**config.mk**
```make
export PLATFORM = ihp-sg13g2
export DESIGN_NAME = rng_roll_scheduler
export DESIGN_NICKNAME = d
export VERILOG_FILES = /design/src/rtl/rng_roll_scheduler.sv
export SDC_FILE = /design/constraint.sdc
export NUM_CORES = 1
export LEC_CHECK = 0
export BUFFER_PORTS_ARGS = -buffer_cell sg13g2_buf_2
export CAP_MARGIN = 20
export CORE_MARGIN = 24
export CORE_UTILIZATION = 50
export CTS_CLUSTER_SIZE = 4
export DETAILED_ROUTE_END_ITERATION = 6
export PLACE_DENSITY = 0.68
export SLEW_MARGIN = 20
export SYNTH_ARGS = -nofsm -noshare
export SYNTH_HDL_FRONTEND = slang
export SYNTH_SLANG_ARGS = --single-unit
```
**constraint.sdc**
```tcl
create_clock -name i_clk -period 2.5 [get_ports i_clk]
set_input_delay 0.5 -clock i_clk [delete_from_list [all_inputs] [get_ports i_clk]]
set_output_delay 0.5 -clock i_clk [all_outputs]
set_load 0.01 [all_outputs]
```
**src/rtl/rng_roll_scheduler.sv**
```systemverilog
// rng_roll_scheduler: sequences a decelerating LFSR roll. It issues one-cycle
// step enables whose period doubles every phase, then captures the LFSR value
// as the roll result once the last phase (or an early stop) has finished.
module rng_roll_scheduler #(
  parameter int CNT_W       = 24,
  parameter int PHASE_LEN   = 10000000,
  parameter int BASE_PERIOD = 312500,
  parameter int NUM_PHASES  = 5
) (
  input  logic       i_clk,
  input  logic       i_rst_n,
  input  logic       i_start,
  input  logic       i_stop,
  input  logic [3:0] i_rand,
  output logic       o_step,
  output logic       o_busy,
  output logic [2:0] o_phase,
  output logic [3:0] o_result,
  output logic       o_done
);

  localparam longint unsigned MaxPeriod = 64'(BASE_PERIOD) << (NUM_PHASES - 1);
  localparam longint unsigned CntMax    = (64'd1 << CNT_W) - 64'd1;

  // Reject parameter sets whose longest period or phase length overflow the counters.
  if ((NUM_PHASES < 1) || (NUM_PHASES > 8) || (BASE_PERIOD < 1) || (PHASE_LEN < 1) ||
      (MaxPeriod > CntMax) || (64'(PHASE_LEN) > CntMax)) begin : g_param_check
    $fatal(1, "rng_roll_scheduler: counter width too small or NUM_PHASES out of range");
  end

  typedef enum logic [1:0] {
    S_IDLE   = 2'd0,
    S_RUN    = 2'd1,
    S_FINISH = 2'd2
  } state_t;

  state_t           r_state, w_state_nxt;
  logic [2:0]       r_phase, w_phase_nxt;
  logic [CNT_W-1:0] r_phase_cnt, w_phase_cnt_nxt;
  logic [CNT_W-1:0] r_period_cnt, w_period_cnt_nxt;
  logic [3:0]       r_result, w_result_nxt;
  logic             r_done, w_done_nxt;

  logic [CNT_W-1:0] w_period_last;
  logic             w_phase_end;
  logic             w_period_end;

  assign w_period_last = (CNT_W'(BASE_PERIOD) << r_phase) - CNT_W'(1);
  assign w_phase_end   = (r_phase_cnt == CNT_W'(PHASE_LEN - 1));
  assign w_period_end  = (r_period_cnt == w_period_last);

  // State and counter registers; reset aborts any roll without a done pulse.
  always_ff @(posedge i_clk or negedge i_rst_n) begin
    if (!i_rst_n) begin
      r_state      <= S_IDLE;
      r_phase      <= 3'd0;
      r_phase_cnt  <= {CNT_W{1'b0}};
      r_period_cnt <= {CNT_W{1'b0}};
      r_result     <= 4'd0;
      r_done       <= 1'b0;
    end else begin
      r_state      <= w_state_nxt;
      r_phase      <= w_phase_nxt;
      r_phase_cnt  <= w_phase_cnt_nxt;
      r_period_cnt <= w_period_cnt_nxt;
      r_result     <= w_result_nxt;
      r_done       <= w_done_nxt;
    end
  end

  // Next-state logic: start beats stop, stop beats the phase/period counters.
  always_comb begin
    w_state_nxt      = r_state;
    w_phase_nxt      = r_phase;
    w_phase_cnt_nxt  = r_phase_cnt;
    w_period_cnt_nxt = r_period_cnt;
    w_result_nxt     = r_result;
    w_done_nxt       = 1'b0;
    case (r_state)
      S_IDLE: begin
        if (i_start) begin
          w_state_nxt      = S_RUN;
          w_phase_nxt      = 3'd0;
          w_phase_cnt_nxt  = {CNT_W{1'b0}};
          w_period_cnt_nxt = {CNT_W{1'b0}};
        end else begin
          w_state_nxt = S_IDLE;
        end
      end
      S_RUN: begin
        if (i_start) begin
          w_phase_nxt      = 3'd0;
          w_phase_cnt_nxt  = {CNT_W{1'b0}};
          w_period_cnt_nxt = {CNT_W{1'b0}};
        end else if (i_stop) begin
          w_state_nxt      = S_FINISH;
          w_phase_cnt_nxt  = {CNT_W{1'b0}};
          w_period_cnt_nxt = {CNT_W{1'b0}};
        end else if (w_phase_end) begin
          w_phase_cnt_nxt  = {CNT_W{1'b0}};
          w_period_cnt_nxt = {CNT_W{1'b0}};
          if (r_phase == 3'(NUM_PHASES - 1)) begin
            w_state_nxt = S_FINISH;
          end else begin
            w_phase_nxt = r_phase + 3'd1;
          end
        end else begin
          w_phase_cnt_nxt = r_phase_cnt + CNT_W'(1);
          if (w_period_end) begin
            w_period_cnt_nxt = {CNT_W{1'b0}};
          end else begin
            w_period_cnt_nxt = r_period_cnt + CNT_W'(1);
          end
        end
      end
      S_FINISH: begin
        if (i_start) begin
          w_state_nxt      = S_RUN;
          w_phase_nxt      = 3'd0;
          w_phase_cnt_nxt  = {CNT_W{1'b0}};
          w_period_cnt_nxt = {CNT_W{1'b0}};
        end else begin
          // No steps are issued here, so i_rand is settled for the capture.
          w_state_nxt  = S_IDLE;
          w_phase_nxt  = 3'd0;
          w_result_nxt = i_rand;
          w_done_nxt   = 1'b1;
        end
      end
      default: begin
        w_state_nxt      = S_IDLE;
        w_phase_nxt      = 3'd0;
        w_phase_cnt_nxt  = {CNT_W{1'b0}};
        w_period_cnt_nxt = {CNT_W{1'b0}};
      end
    endcase
  end

  assign o_step   = (r_state == S_RUN) && (r_period_cnt == {CNT_W{1'b0}});
  assign o_busy   = (r_state != S_IDLE);
  assign o_phase  = r_phase;
  assign o_result = r_result;
  assign o_done   = r_done;

endmodule

```
Word level (Yosys, flattened, before mapping)
Index checks and enable logic that the tools add are counted.

Flip-flop bits (word level): 58. Output and inout bits: 10. Logic and storage cells: 57.

Add/sub/neg operators: 4. Eq/ne operators: 13. Shift operators: 1. Multiplexer cells: 24. Bitwise logic cells: 1. Reduce and logical (&&, ||, !) cells: 8.

Operators with widths (count): $mux W24 (8); $pmux W24 S2 (2); $add A24 B1 Y24 const B (2); $eq A24 B24 Y1 (1); $eq A24 B24 Y1 const B (1); $logic_not A24 Y1 (1); $shl A19 B3 Y24 const A (1); $sub A24 B2 Y24 const B (1); $mux W3 (5); $ne A3 B3 Y1 const B (5); $mux W2 (4); $pmux W3 S2 (1); $ne A2 B2 Y1 const B (2); $pmux W2 S2 (1); $reduce_and A4 Y1 (1); $add A3 B1 Y3 const B (1); $eq A3 B3 Y1 const B (1); $mux W1 (3); $reduce_and A3 Y1 (1); $eq A2 B1 Y1 const B (1); $eq A2 B2 Y1 const B (1); $logic_not A2 Y1 (1); $ne A2 B1 Y1 const B (1); $reduce_and A2 Y1 (1); 4 further kinds (4).

Logic depth before layout (Yosys ltp)
Gate-level depths: netlist (run 1).

Word-level depth: 8. Depth in mapped cells: 11. Gate-level depth less buffers: 7.

Least setup slack after synthesis (run 1)
Ideal clock, no wire load.

Kind: input -> register. Start point: input port i_start. End point: register r_phase_cnt[9]. Setup time: 0.128 ns. Arrival: 1.405 ns. Data required time: 2.372 ns. Setup slack: 0.967 ns. Stages: 8. Path buffers: 3. Path through: buf_1 -> nor2_1 -> nand3b_1 -> buf_1 -> nor2_1 -> buf_1 -> nand3_1 -> o21ai_1.

Cells in the longest elaborated chain, start to end: 2. Elaborated cells between the ends (all ways): 3. Those cells by class: eq/ne (1); mux (2).

Ends and longest elaborated chain: start, declared (RTL line 12) `input logic i_start,`; $mux W24 (RTL line 91) `if (i_start) begin`; $pmux W24 S2 (RTL line 79) `case (r_state)`; end signal, assigned (RTL line 57) `r_phase_cnt <= {CNT_W{1'b0}};`; end signal, assigned (RTL line 64) `r_phase_cnt <= w_phase_cnt_nxt;`; end, declared (RTL line 39) `logic [CNT_W-1:0] r_phase_cnt, w_phase_cnt_nxt;`.

Parallel ways exist; a longest one is shown, timed or not. A chain may end at the register's enable or synchronous reset.

Worst setup path after layout (run 1)
Start point: register r_phase[0], in the netlist o_phase[0]. End point: register r_period_cnt[15].

Cells in the longest elaborated chain, start to end: 8.

Ends and longest elaborated chain: start, declared (RTL line 38) `logic [2:0] r_phase, w_phase_nxt;`; start signal, assigned (RTL line 63) `r_phase <= w_phase_nxt;`; $shl A19 B3 Y24 (RTL line 48) `assign w_period_last = (CNT_W'(BASE_PERIOD) << r_phase) - CNT_W'(1);`; $sub A24 B2 Y24 (RTL line 48); $eq A24 B24 Y1 (RTL line 50) `assign w_period_end = (r_period_cnt == w_period_last);`; $mux W24 (RTL line 109) `if (w_period_end) begin`; $mux W24 (RTL line 99) `end else if (w_phase_end) begin`; $mux W24 (RTL line 95) `end else if (i_stop) begin`; $mux W24 (RTL line 91); $pmux W24 S2 (RTL line 79); end signal, assigned (RTL line 58) `r_period_cnt <= {CNT_W{1'b0}};`; end signal, assigned (RTL line 65) `r_period_cnt <= w_period_cnt_nxt;`; end, declared (RTL line 40) `logic [CNT_W-1:0] r_period_cnt, w_period_cnt_nxt;`.

Every way passes these cells.

==> results.toml, run 1 <==
[outcome]
status = "complete, but fails checks"
violations = "max-fanout violations"

[synth]
yosysSeqAreaShare = 0.4087
yosysWarningCount = 1
syn-num-nets = 495
synth_seq_cells = 58
syn_inst = 487
yosysTopAreaCell = "dfrbpq_1"
ys_types = 32
syn_avg_cell_area_um2 = 14.28
syn_area_mm2 = 0.006953
ys_top_cells_by_area = "dfrbpq_1 (41%), o21ai_1 (7.2%), a21oi_1 (5.0%), nand2_1 (4.9%), nand3_1 (3.5%)"
yosysTopAreaCellShare = 0.4087

[sta]
timing.fmax_mhz = 502.5
hold_viol_final = 0
post-route-period-util = 0.7960
rsz0062_at_grt = "no"
slew_violations = 0
worst_pin_slew_ns = 0.4010
period_needed_ns = 1.990
setup_viol = 0
slew_headroom = 0.8401
setup_tns_ns = 0
drv_fanout = 1
skew_ns = 0.006067

[power_and_ir_drop]
cellLeakagePower_nw = 401.1
ir_worst_vdd_v = 0.004120
p_clk_frac = 0.352
p_sw_uw = 353.7
p_int_mw = 1.819
switching_share = 0.1628
combPwrFrac = 0.050
power_per_cell_area_mw_per_mm2 = 291.5
seqPwrFrac = 0.598

[floorplanning]
core_mm2 = 0.01334
initial_core_util = 0.5214
rows = 30
taps = 0
die_h_um = 165.9
die_area_mm2 = 0.02753
io_pins = 18
die_w_um = 165.9

[global_routing]
grt_pass1_wl_um = 20940
antenna_found_initial = 0
grtUsageTotal = 0.06372
grt_max_degree = 17
grt_pass1_vias = 3500
grt_overflow_total = 0

[setup_path]
crit_required_ns = 2.70
reg2reg_to = "r_period_cnt[15]"
reg2reg_slack_ns = 0.51
worst_setup_path_start_kind = "flop"
path_max_fanout = 8
crit_type = "reg -> reg"
rr_worst_depth = 12
end_kind = "flop"
timing.rr.start = "o_phase[0]"
arrival_ns = 2.19

[min_path]
holdPathEnd = "r_phase_cnt[20]"
min_path_type = "reg -> reg"
whs_path_depth = 1
hold_start = "r_phase_cnt[20]"

[routing]
drtIter0Drc = 183
drt_pre_antenna_iters = 5
viasPerCell = 6.732
drt-total-wl_um = 12750
postRouteAntennaNets = 0
route.detailed.drc = 0
wl_per_cell_um = 24.19
num_vias = 3548

[place]
place_inst = 504
portBuffers = 17
gp_congestion = 0.4989
place_hpwl_um = 9637

[final_layout]
drive_gt1_frac = 0.07590
nFillCells = 752
regArea_mm2 = 0.002841
multi_input_area_mm2 = 0.003563
areaGrowthSynthToFinish_pct = 7.229
n_antenna_cell = 0
nets = 531
final_cells = 527

[cts]
cts_made_buffers = 17
hold_buffers = 0
cts_tree = "built"
cts_root_buf = "buf_4"
cts.clk_slew.worst_paths_ns = 0.03
post-cts-setup-buffers = 0
cts.sinks = 58
htree_num_levels = 4
clock_latency_ns = 0.33
cts_resized = 0
cts_max_path_buffers = 2

[flow_run]
cap_violations = 0
per-stage QoR:
stage	hold slack, ns	setup slack [ns]	total power [mW]	utilization	area [µm²]
CTS	0.3016	0.5514	2.188	0.5590	7455
floorplan	0.2697	0.9667	1.367	-	6953
global route	0.3094	0.3590	2.240	0.5590	7455
finish	0.2972	0.5099	2.173	0.5590	7455
global placement	0.2869	0.6587	1.420	0.5272	7031
detailed placement	0.2911	0.5762	1.423	0.5272	7031
flip-flops by register name (all words and copies together), names as in the netlist:
register and cells:
o_result 4, o_phase 3, o_done 1, r_phase_cnt 24, r_period_cnt 24, r_state 2
Yosys cell counts:
master / n
and3_2: 1
and3_1: 6
a221oi_1: 6
mux2_1: 9
nor4_1: 15
and2_1: 17
buf_8: 1
buf_1: 27
nand3_1: 27
nand2_1: 47
nand4_1: 20
and4_1: 2
o21ai_1: 55
buf_2: 19
dfrbpq_1: 58
a21oi_2: 1
a22oi_1: 6
or3_1: 3
or4_1: 4
xnor2_1: 9
nand2b_1: 16
nor2_1: 26
xor2_1: 9
or2_1: 8
a21o_1: 7
nor2b_1: 11
nor3_1: 10
nand3b_1: 5
nor4_2: 2
inv_1: 18
buf_4: 4
a21oi_1: 38
critical path: stages (launching register included):
cell and delay (ns):
dfrbpq_1 0.24, buf_2 0.15, buf_2 0.11, buf_1 0.15, nand3b_1 0.12, o21ai_1 0.07, a221oi_1 0.10, a221oi_1 0.15
nand4_1 0.22, buf_1 0.18, nand2_1 0.12, buf_1 0.18, a21oi_1 0.09
layer usage:
metal	GRT usage	up-vias	wire length [µm]
Metal2	0.1495	1635	6123
Metal4	0	2	409
Metal1	-	1823	-
Metal3	0.1094	88	6209
Metal5	0	-	4
kinds of logic after synthesis:
kind of cell,count (synthesis),synth area share
and+or+nand+nor,220,0.2933
AOI/OAI and AO/OA,113,0.1581
buffers and inverters,69,0.07881
DFF,58,0.4087
xor gates and xnor gates,18,0.03758
muxes,9,0.02349
worst max path at each step:
stage	start	to	slack (ns)	depth (start not counted)
after detailed placement	o_phase[0]	r_period_cnt[13]	0.58	12
final	o_phase[0]	r_period_cnt[15]	0.51	12
after floorplan	i_start	r_phase_cnt[9]	0.97	8
after CTS	o_phase[0]	r_period_cnt[13]	0.55	12
after global placement	o_phase[0]	r_period_cnt[13]	0.66	11
after global routing	o_phase[0]	r_period_cnt[12]	0.36	12
cells in the final DEF (no fill, tap or decap), types with 10 or more instances in the layout:
cell,Yosys,final
dfrbpq_1,58,58
o21ai_1,55,55
buf_1,27,49
nand2_1,47,47
a21oi_1,38,38
nand3_1,27,27
nor2_1,26,26
inv_1,18,24
nand4_1,20,20
buf_2,19,19
and2_1,17,17
nand2b_1,16,16
buf_8,1,16
nor4_1,15,15
nor2b_1,11,11
nor3_1,10,10
cell type report:
type | instances | share of cell area
clock buffers | 17 | 0.05257
clock inverters | 6 | 0.004381
multi-input cells | 360 | 0.4780
inverters | 18 | 0.01314
flip-flops and latches | 58 | 0.3811
repair buffers | 68 | 0.07082
power groups by stage:
stage               sequential, mW  combinational, mW  clock (mW)
finish                        1.30              0.109       0.764
detailed placement            1.31              0.111           0
floorplan                     1.31             0.0544           0
global placement              1.31              0.110           0
CTS                           1.30              0.112       0.776
global route                  1.30              0.122       0.817
Power figures use the tool's default switching activity.
==> run 2: changes to the inputs <==
--- a/config.mk
+++ b/config.mk
@@ -11,7 +11,7 @@
 export CORE_UTILIZATION = 50
 export CTS_CLUSTER_SIZE = 4
 export DETAILED_ROUTE_END_ITERATION = 6
-export PLACE_DENSITY = 0.68
+export PLACE_DENSITY = 0.71
 export SLEW_MARGIN = 20
 export SYNTH_ARGS = -nofsm -noshare
 export SYNTH_HDL_FRONTEND = slang
==> constraint.sdc (replaced) <==
create_clock -name i_clk -period 1.8 [get_ports i_clk]
set_input_delay 0.36 -clock i_clk [delete_from_list [all_inputs] [get_ports i_clk]]
set_output_delay 0.36 -clock i_clk [all_outputs]
set_load 0.01 [all_outputs]
==> results.toml, run 2 (same netlist as run 1, synthesis figures left out) <==
[place]
place_ws_ns = 0.1318
place_hpwl_um = 9567
place_inst = 516
portBuffers = 17
gp_congestion = 0.4815

[floorplanning]
core_mm2 = 0.01334
initial_core_util = 0.5214
taps = 0
die_area_mm2 = 0.02753
io_pins = 18
die_w_um = 165.9
die_h_um = 165.9
rows = 30

[power_and_ir_drop]
cellLeakagePower_nw = 390.6
ir_worst_vdd_v = 0.005238
power_per_cell_area_mw_per_mm2 = 400.0

[sta]
slew_violations = 0
slew_headroom = 0.8712
rsz0062_at_grt = "no"
drv_fanout = 1
post-route-period-util = 0.9192
skew_ns = 0.004579
worst_pin_slew_ns = 0.3229
setup_ws_ns = 0.1454
timing.fmax_mhz = 604.4
setup_tns_ns = 0
period_needed_ns = 1.655
hold_viol_final = 0
setup_viol = 0

[flow_run]
cap_violations = 0

[routing]
drtIter0Drc = 250
postRouteAntennaNets = 0
wl_metal2_um = 6373
viasPerCell = 6.686
metal4_length_um = 591
routed-wl-metal3_um = 5891
wl_per_cell_um = 23.77
route.detailed.drc = 0
drt_pre_antenna_iters = 4
drt-total-wl_um = 12860
num_vias = 3617

[min_path]
min_path_type = "in -> reg"

[setup_path]
arrival_ns = 1.85
cpPeakStageDelay_ns = 0.25
crit_chain = "buf_8 -> buf_2 -> nor2_1 -> nand3_1 -> and3_1 -> nor4_1 -> nand4_1 -> nand2_1 -> buf_2 -> a21oi_1"
crit_type = "reg -> reg"
path_max_fanout = 8
slowest_stage = "dfrbpq_1"
crit_required_ns = 2.00
end_kind = "flop"
worst_setup_path_start_kind = "flop"
cp_common_cell = "buf_2"

[global_routing]
grt_pass1_vias = 3585
grtUsageTotal = 0.06425
antenna_found_initial = 0
grt_pass1_wl_um = 21340
grt_overflow_total = 0
grt_max_degree = 17

[cts]
cts_root_buf = "buf_4"
hold_buffers = 0
cts_max_path_buffers = 2
cts_made_buffers = 17
clock_latency_ns = 0.33
cts_tree = "built"
cts.clk_slew.worst_paths_ns = 0.03
cts.sinks = 58
htree_num_levels = 4

[outcome]
violations = "max-fanout violations"
status = "complete, but fails checks"

[final_layout]
drive_gt1_frac = 0.09057
n_antenna_cell = 0
fin_util = 0.5703
layout_common_cells = "dfrbpq_1 (58), buf_1 (56), o21ai_1 (55), nand2_1 (47), a21oi_1 (38)"
layout.cells.most_common = "dfrbpq_1"
final_cells = 541
areaGrowthSynthToFinish_pct = 9.394
nets = 545
## run 2: cell types whose count changed in the layout (fill, tap and decap cells not counted)
cell | before | now
nor2_2 | 0 | 1
nor2b_1 | 11 | 10
buf_1 | 49 | 56
nor2_1 | 26 | 25
buf_2 | 19 | 24
nor2b_2 | 0 | 1
buf_8 | 16 | 18
## run 2: worst paths after layout
| path | from | slack (ns) | to | cells after the start |
|---|---|---|---|---|
| setup / recovery | o_phase[2] | 0.15 | r_period_cnt[11] | 10 |
| min in group asynchronous | i_rst_n | 0.27 | r_phase_cnt[13] | 1 |
| setup reg to reg | o_phase[2] | 0.15 | r_period_cnt[11] | 10 |
| hold reg to reg | r_phase_cnt[5] | 0.29 | r_phase_cnt[5] | 1 |
| max in group asynchronous | i_rst_n | 1.06 | r_phase_cnt[5] | 3 |
| hold / removal | i_start | 0.20 | r_state[1] | 2 |
## run 2: repair_timing
| item | in CTS | in global routing |
|---|---|---|
| setup endpoints to repair | 0 | 12 |
| resized for setup | 0 | 2 |
| setup buffers | 0 | 2 |
## run 2: through the flow
step	area (µm²)	power [mW]	hold slack, ns
floorplan	6953	1.899	0.2697
finish	7606	3.042	0.2021
global route	7606	3.152	0.1829
global placement	7158	1.978	0.2812
detailed placement	7158	1.982	0.2891
CTS	7582	3.067	0.1868
## run 2: layout make-up
cell class	count	area, µm²
Clock buffer	17	391.9
Clock inverter	6	32.66
Fill cell	754	5730
Inverter	18	97.98
Multi-Input combinational cell	360	3571
Sequential cell	58	2841
Timing Repair Buffer	82	671.3
## run 2: critical path, delay by kind of cell (launching register included)
| kind | cells | cell delay, ns |
|---|---|---|
| flops | 1 | 0.25 |
| compound gates | 1 | 0.08 |
| simple gates | 6 | 0.84 |
| buf+inv | 3 | 0.36 |
## run 2: routing by layer
layer,share of wire,GRT usage,vias up
Metal4,0.046,0.001275,2
Metal2,0.50,0.1560,1653
Metal3,0.46,0.1052,113
Metal5,0,0,-
Metal1,-,-,1849
## run 2: power by group
part           switching (mW)  internal, mW
Clock                   0.403         0.678
Sequential             0.0159          1.79
Combinational          0.0929        0.0634
==> run 3: changes to the inputs <==
--- a/config.mk
+++ b/config.mk
@@ -11,7 +11,7 @@
 export CORE_UTILIZATION = 50
 export CTS_CLUSTER_SIZE = 4
 export DETAILED_ROUTE_END_ITERATION = 6
-export PLACE_DENSITY = 0.71
+export PLACE_DENSITY = 0.68
 export SLEW_MARGIN = 20
 export SYNTH_ARGS = -nofsm -noshare
 export SYNTH_HDL_FRONTEND = slang
==> constraint.sdc (replaced) <==
create_clock -name i_clk -period 2.1 [get_ports i_clk]
set_input_delay 0.42 -clock i_clk [delete_from_list [all_inputs] [get_ports i_clk]]
set_output_delay 0.42 -clock i_clk [all_outputs]
set_load 0.01 [all_outputs]
==> results.toml, run 3 (same netlist as run 1, synthesis figures left out) <==
[outcome]
status = "complete, but fails checks"
violations = "max-fanout violations"

[routing]
drt_pre_antenna_iters = 4
viasPerCell = 6.723
wl_per_cell_um = 24.38
metal4_length_um = 535
routed-wl-metal3_um = 6059
wl_metal2_um = 6264
drtIter0Drc = 325
postRouteAntennaNets = 0
route.detailed.drc = 0
num_vias = 3550
drt-total-wl_um = 12870
top_layer = "Metal5"

[setup_path]
reg2reg_slack_ns = 0.29
timing.rr.start = "o_phase[0]"
reg2reg_to = "r_period_cnt[13]"
startpoint = "o_phase[0]"
arrival_ns = 2.01
crit_required_ns = 2.30
worst_setup_path_start_kind = "flop"
crit_type = "reg -> reg"
end_kind = "flop"
path_max_fanout = 8
rr_worst_depth = 10
cp-endpoint = "r_period_cnt[13]"

[final_layout]
drive_gt1_frac = 0.07955
layout.cells.most_common = "dfrbpq_1"
n_antenna_cell = 0
areaGrowthSynthToFinish_pct = 7.463
fin_area_mm2 = 0.007472
multi_input_area_mm2 = 0.003563
nFillCells = 763
fin_util = 0.5603
regArea_mm2 = 0.002841
nets = 532
layout_common_cells = "dfrbpq_1 (58), o21ai_1 (55), buf_1 (48), nand2_1 (47), a21oi_1 (38)"

[place]
place_area_mm2 = 0.007047
gp_congestion = 0.4990
place_ws_ns = 0.3457
place_hpwl_um = 9526
portBuffers = 17

[floorplanning]
die_h_um = 165.9
io_pins = 18
taps = 0
rows = 30
die_area_mm2 = 0.02753
die_w_um = 165.9
initial_core_util = 0.5214
core_mm2 = 0.01334

[global_routing]
grt_max_degree = 17
antenna_found_initial = 0
grt_overflow_total = 0
grt_pass1_vias = 3481
grtUsageTotal = 0.06456
grt_pass1_wl_um = 21180

[sta]
setup_tns_ns = 0
setup_ws_ns = 0.2887
rsz0062_at_grt = "no"
drv_fanout = 1
timing.fmax_mhz = 552.1
post-route-period-util = 0.8625
skew_ns = 0.004494
period_needed_ns = 1.811
slew_headroom = 0.8384
setup_viol = 0
slew_violations = 0
worst_pin_slew_ns = 0.4052
hold_viol_final = 0

[power_and_ir_drop]
power_per_cell_area_mw_per_mm2 = 347.4
power.total_mw = 2.596
cellLeakagePower_nw = 397.2
ir_worst_vdd_v = 0.003670

[cts]
cts_root_buf = "buf_4"
post-cts-setup-buffers = 0
cts.sinks = 58
hold_buffers = 0
cts.clk_slew.worst_paths_ns = 0.03
htree_num_levels = 4
cts_max_path_buffers = 2
cts_tree = "built"
clock_latency_ns = 0.33
cts_resized = 0
cts_made_buffers = 17

[min_path]
min_path_type = "in -> reg"

[flow_run]
cap_violations = 0
-- run 3: area by class of cell --
cell class | instances | share of cell area
inverter | 18 | 0.01311
clock inverter | 6 | 0.004371
sequential | 58 | 0.3803
clock buffer | 17 | 0.05245
timing repair buffer | 69 | 0.07285
multi-input combinational | 360 | 0.4769
-- run 3: worst min path at each step --
stage	from	end	slack (ns)	cells past startpoint
after floorplan	r_phase_cnt[20]	r_phase_cnt[20]	0.27	1
after global placement	r_phase_cnt[20]	r_phase_cnt[20]	0.29	1
after detailed placement	r_phase_cnt[20]	r_phase_cnt[20]	0.29	1
after CTS	i_start	r_state[1]	0.24	2
after global routing	i_start	r_state[1]	0.23	2
final	i_start	r_state[1]	0.25	2
-- run 3: critical path, cell delays in order (launching register included) --
cell      delay, ns
dfrbpq_1       0.24
buf_1          0.17
nor2b_1        0.22
a221oi_1       0.12
a21oi_1        0.10
and4_1         0.18
nand4_1        0.11
buf_1          0.15
nand2_1        0.10
buf_1          0.19
a21oi_1        0.10
-- run 3: routing by layer --
metal / vias to the layer above / GRT usage
Metal5: - / 0
Metal3: 114 / 0.1075
Metal2: 1613 / 0.1555
Metal1: 1821 / -
Metal4: 2 / 0.0001593
-- run 3: power by group --
group | switching [mW] | internal (mW)
combinational | 0.0809 | 0.0510
clock | 0.335 | 0.581
sequential | 0.0136 | 1.53
-- run 3: through the flow --
step	cells	hold slack (ns)
after floorplan	487	0.2697
after global placement	505	0.2864
after detailed placement	505	0.2873
after CTS	528	0.2381
after global routing	528	0.2292
final	528	0.2487
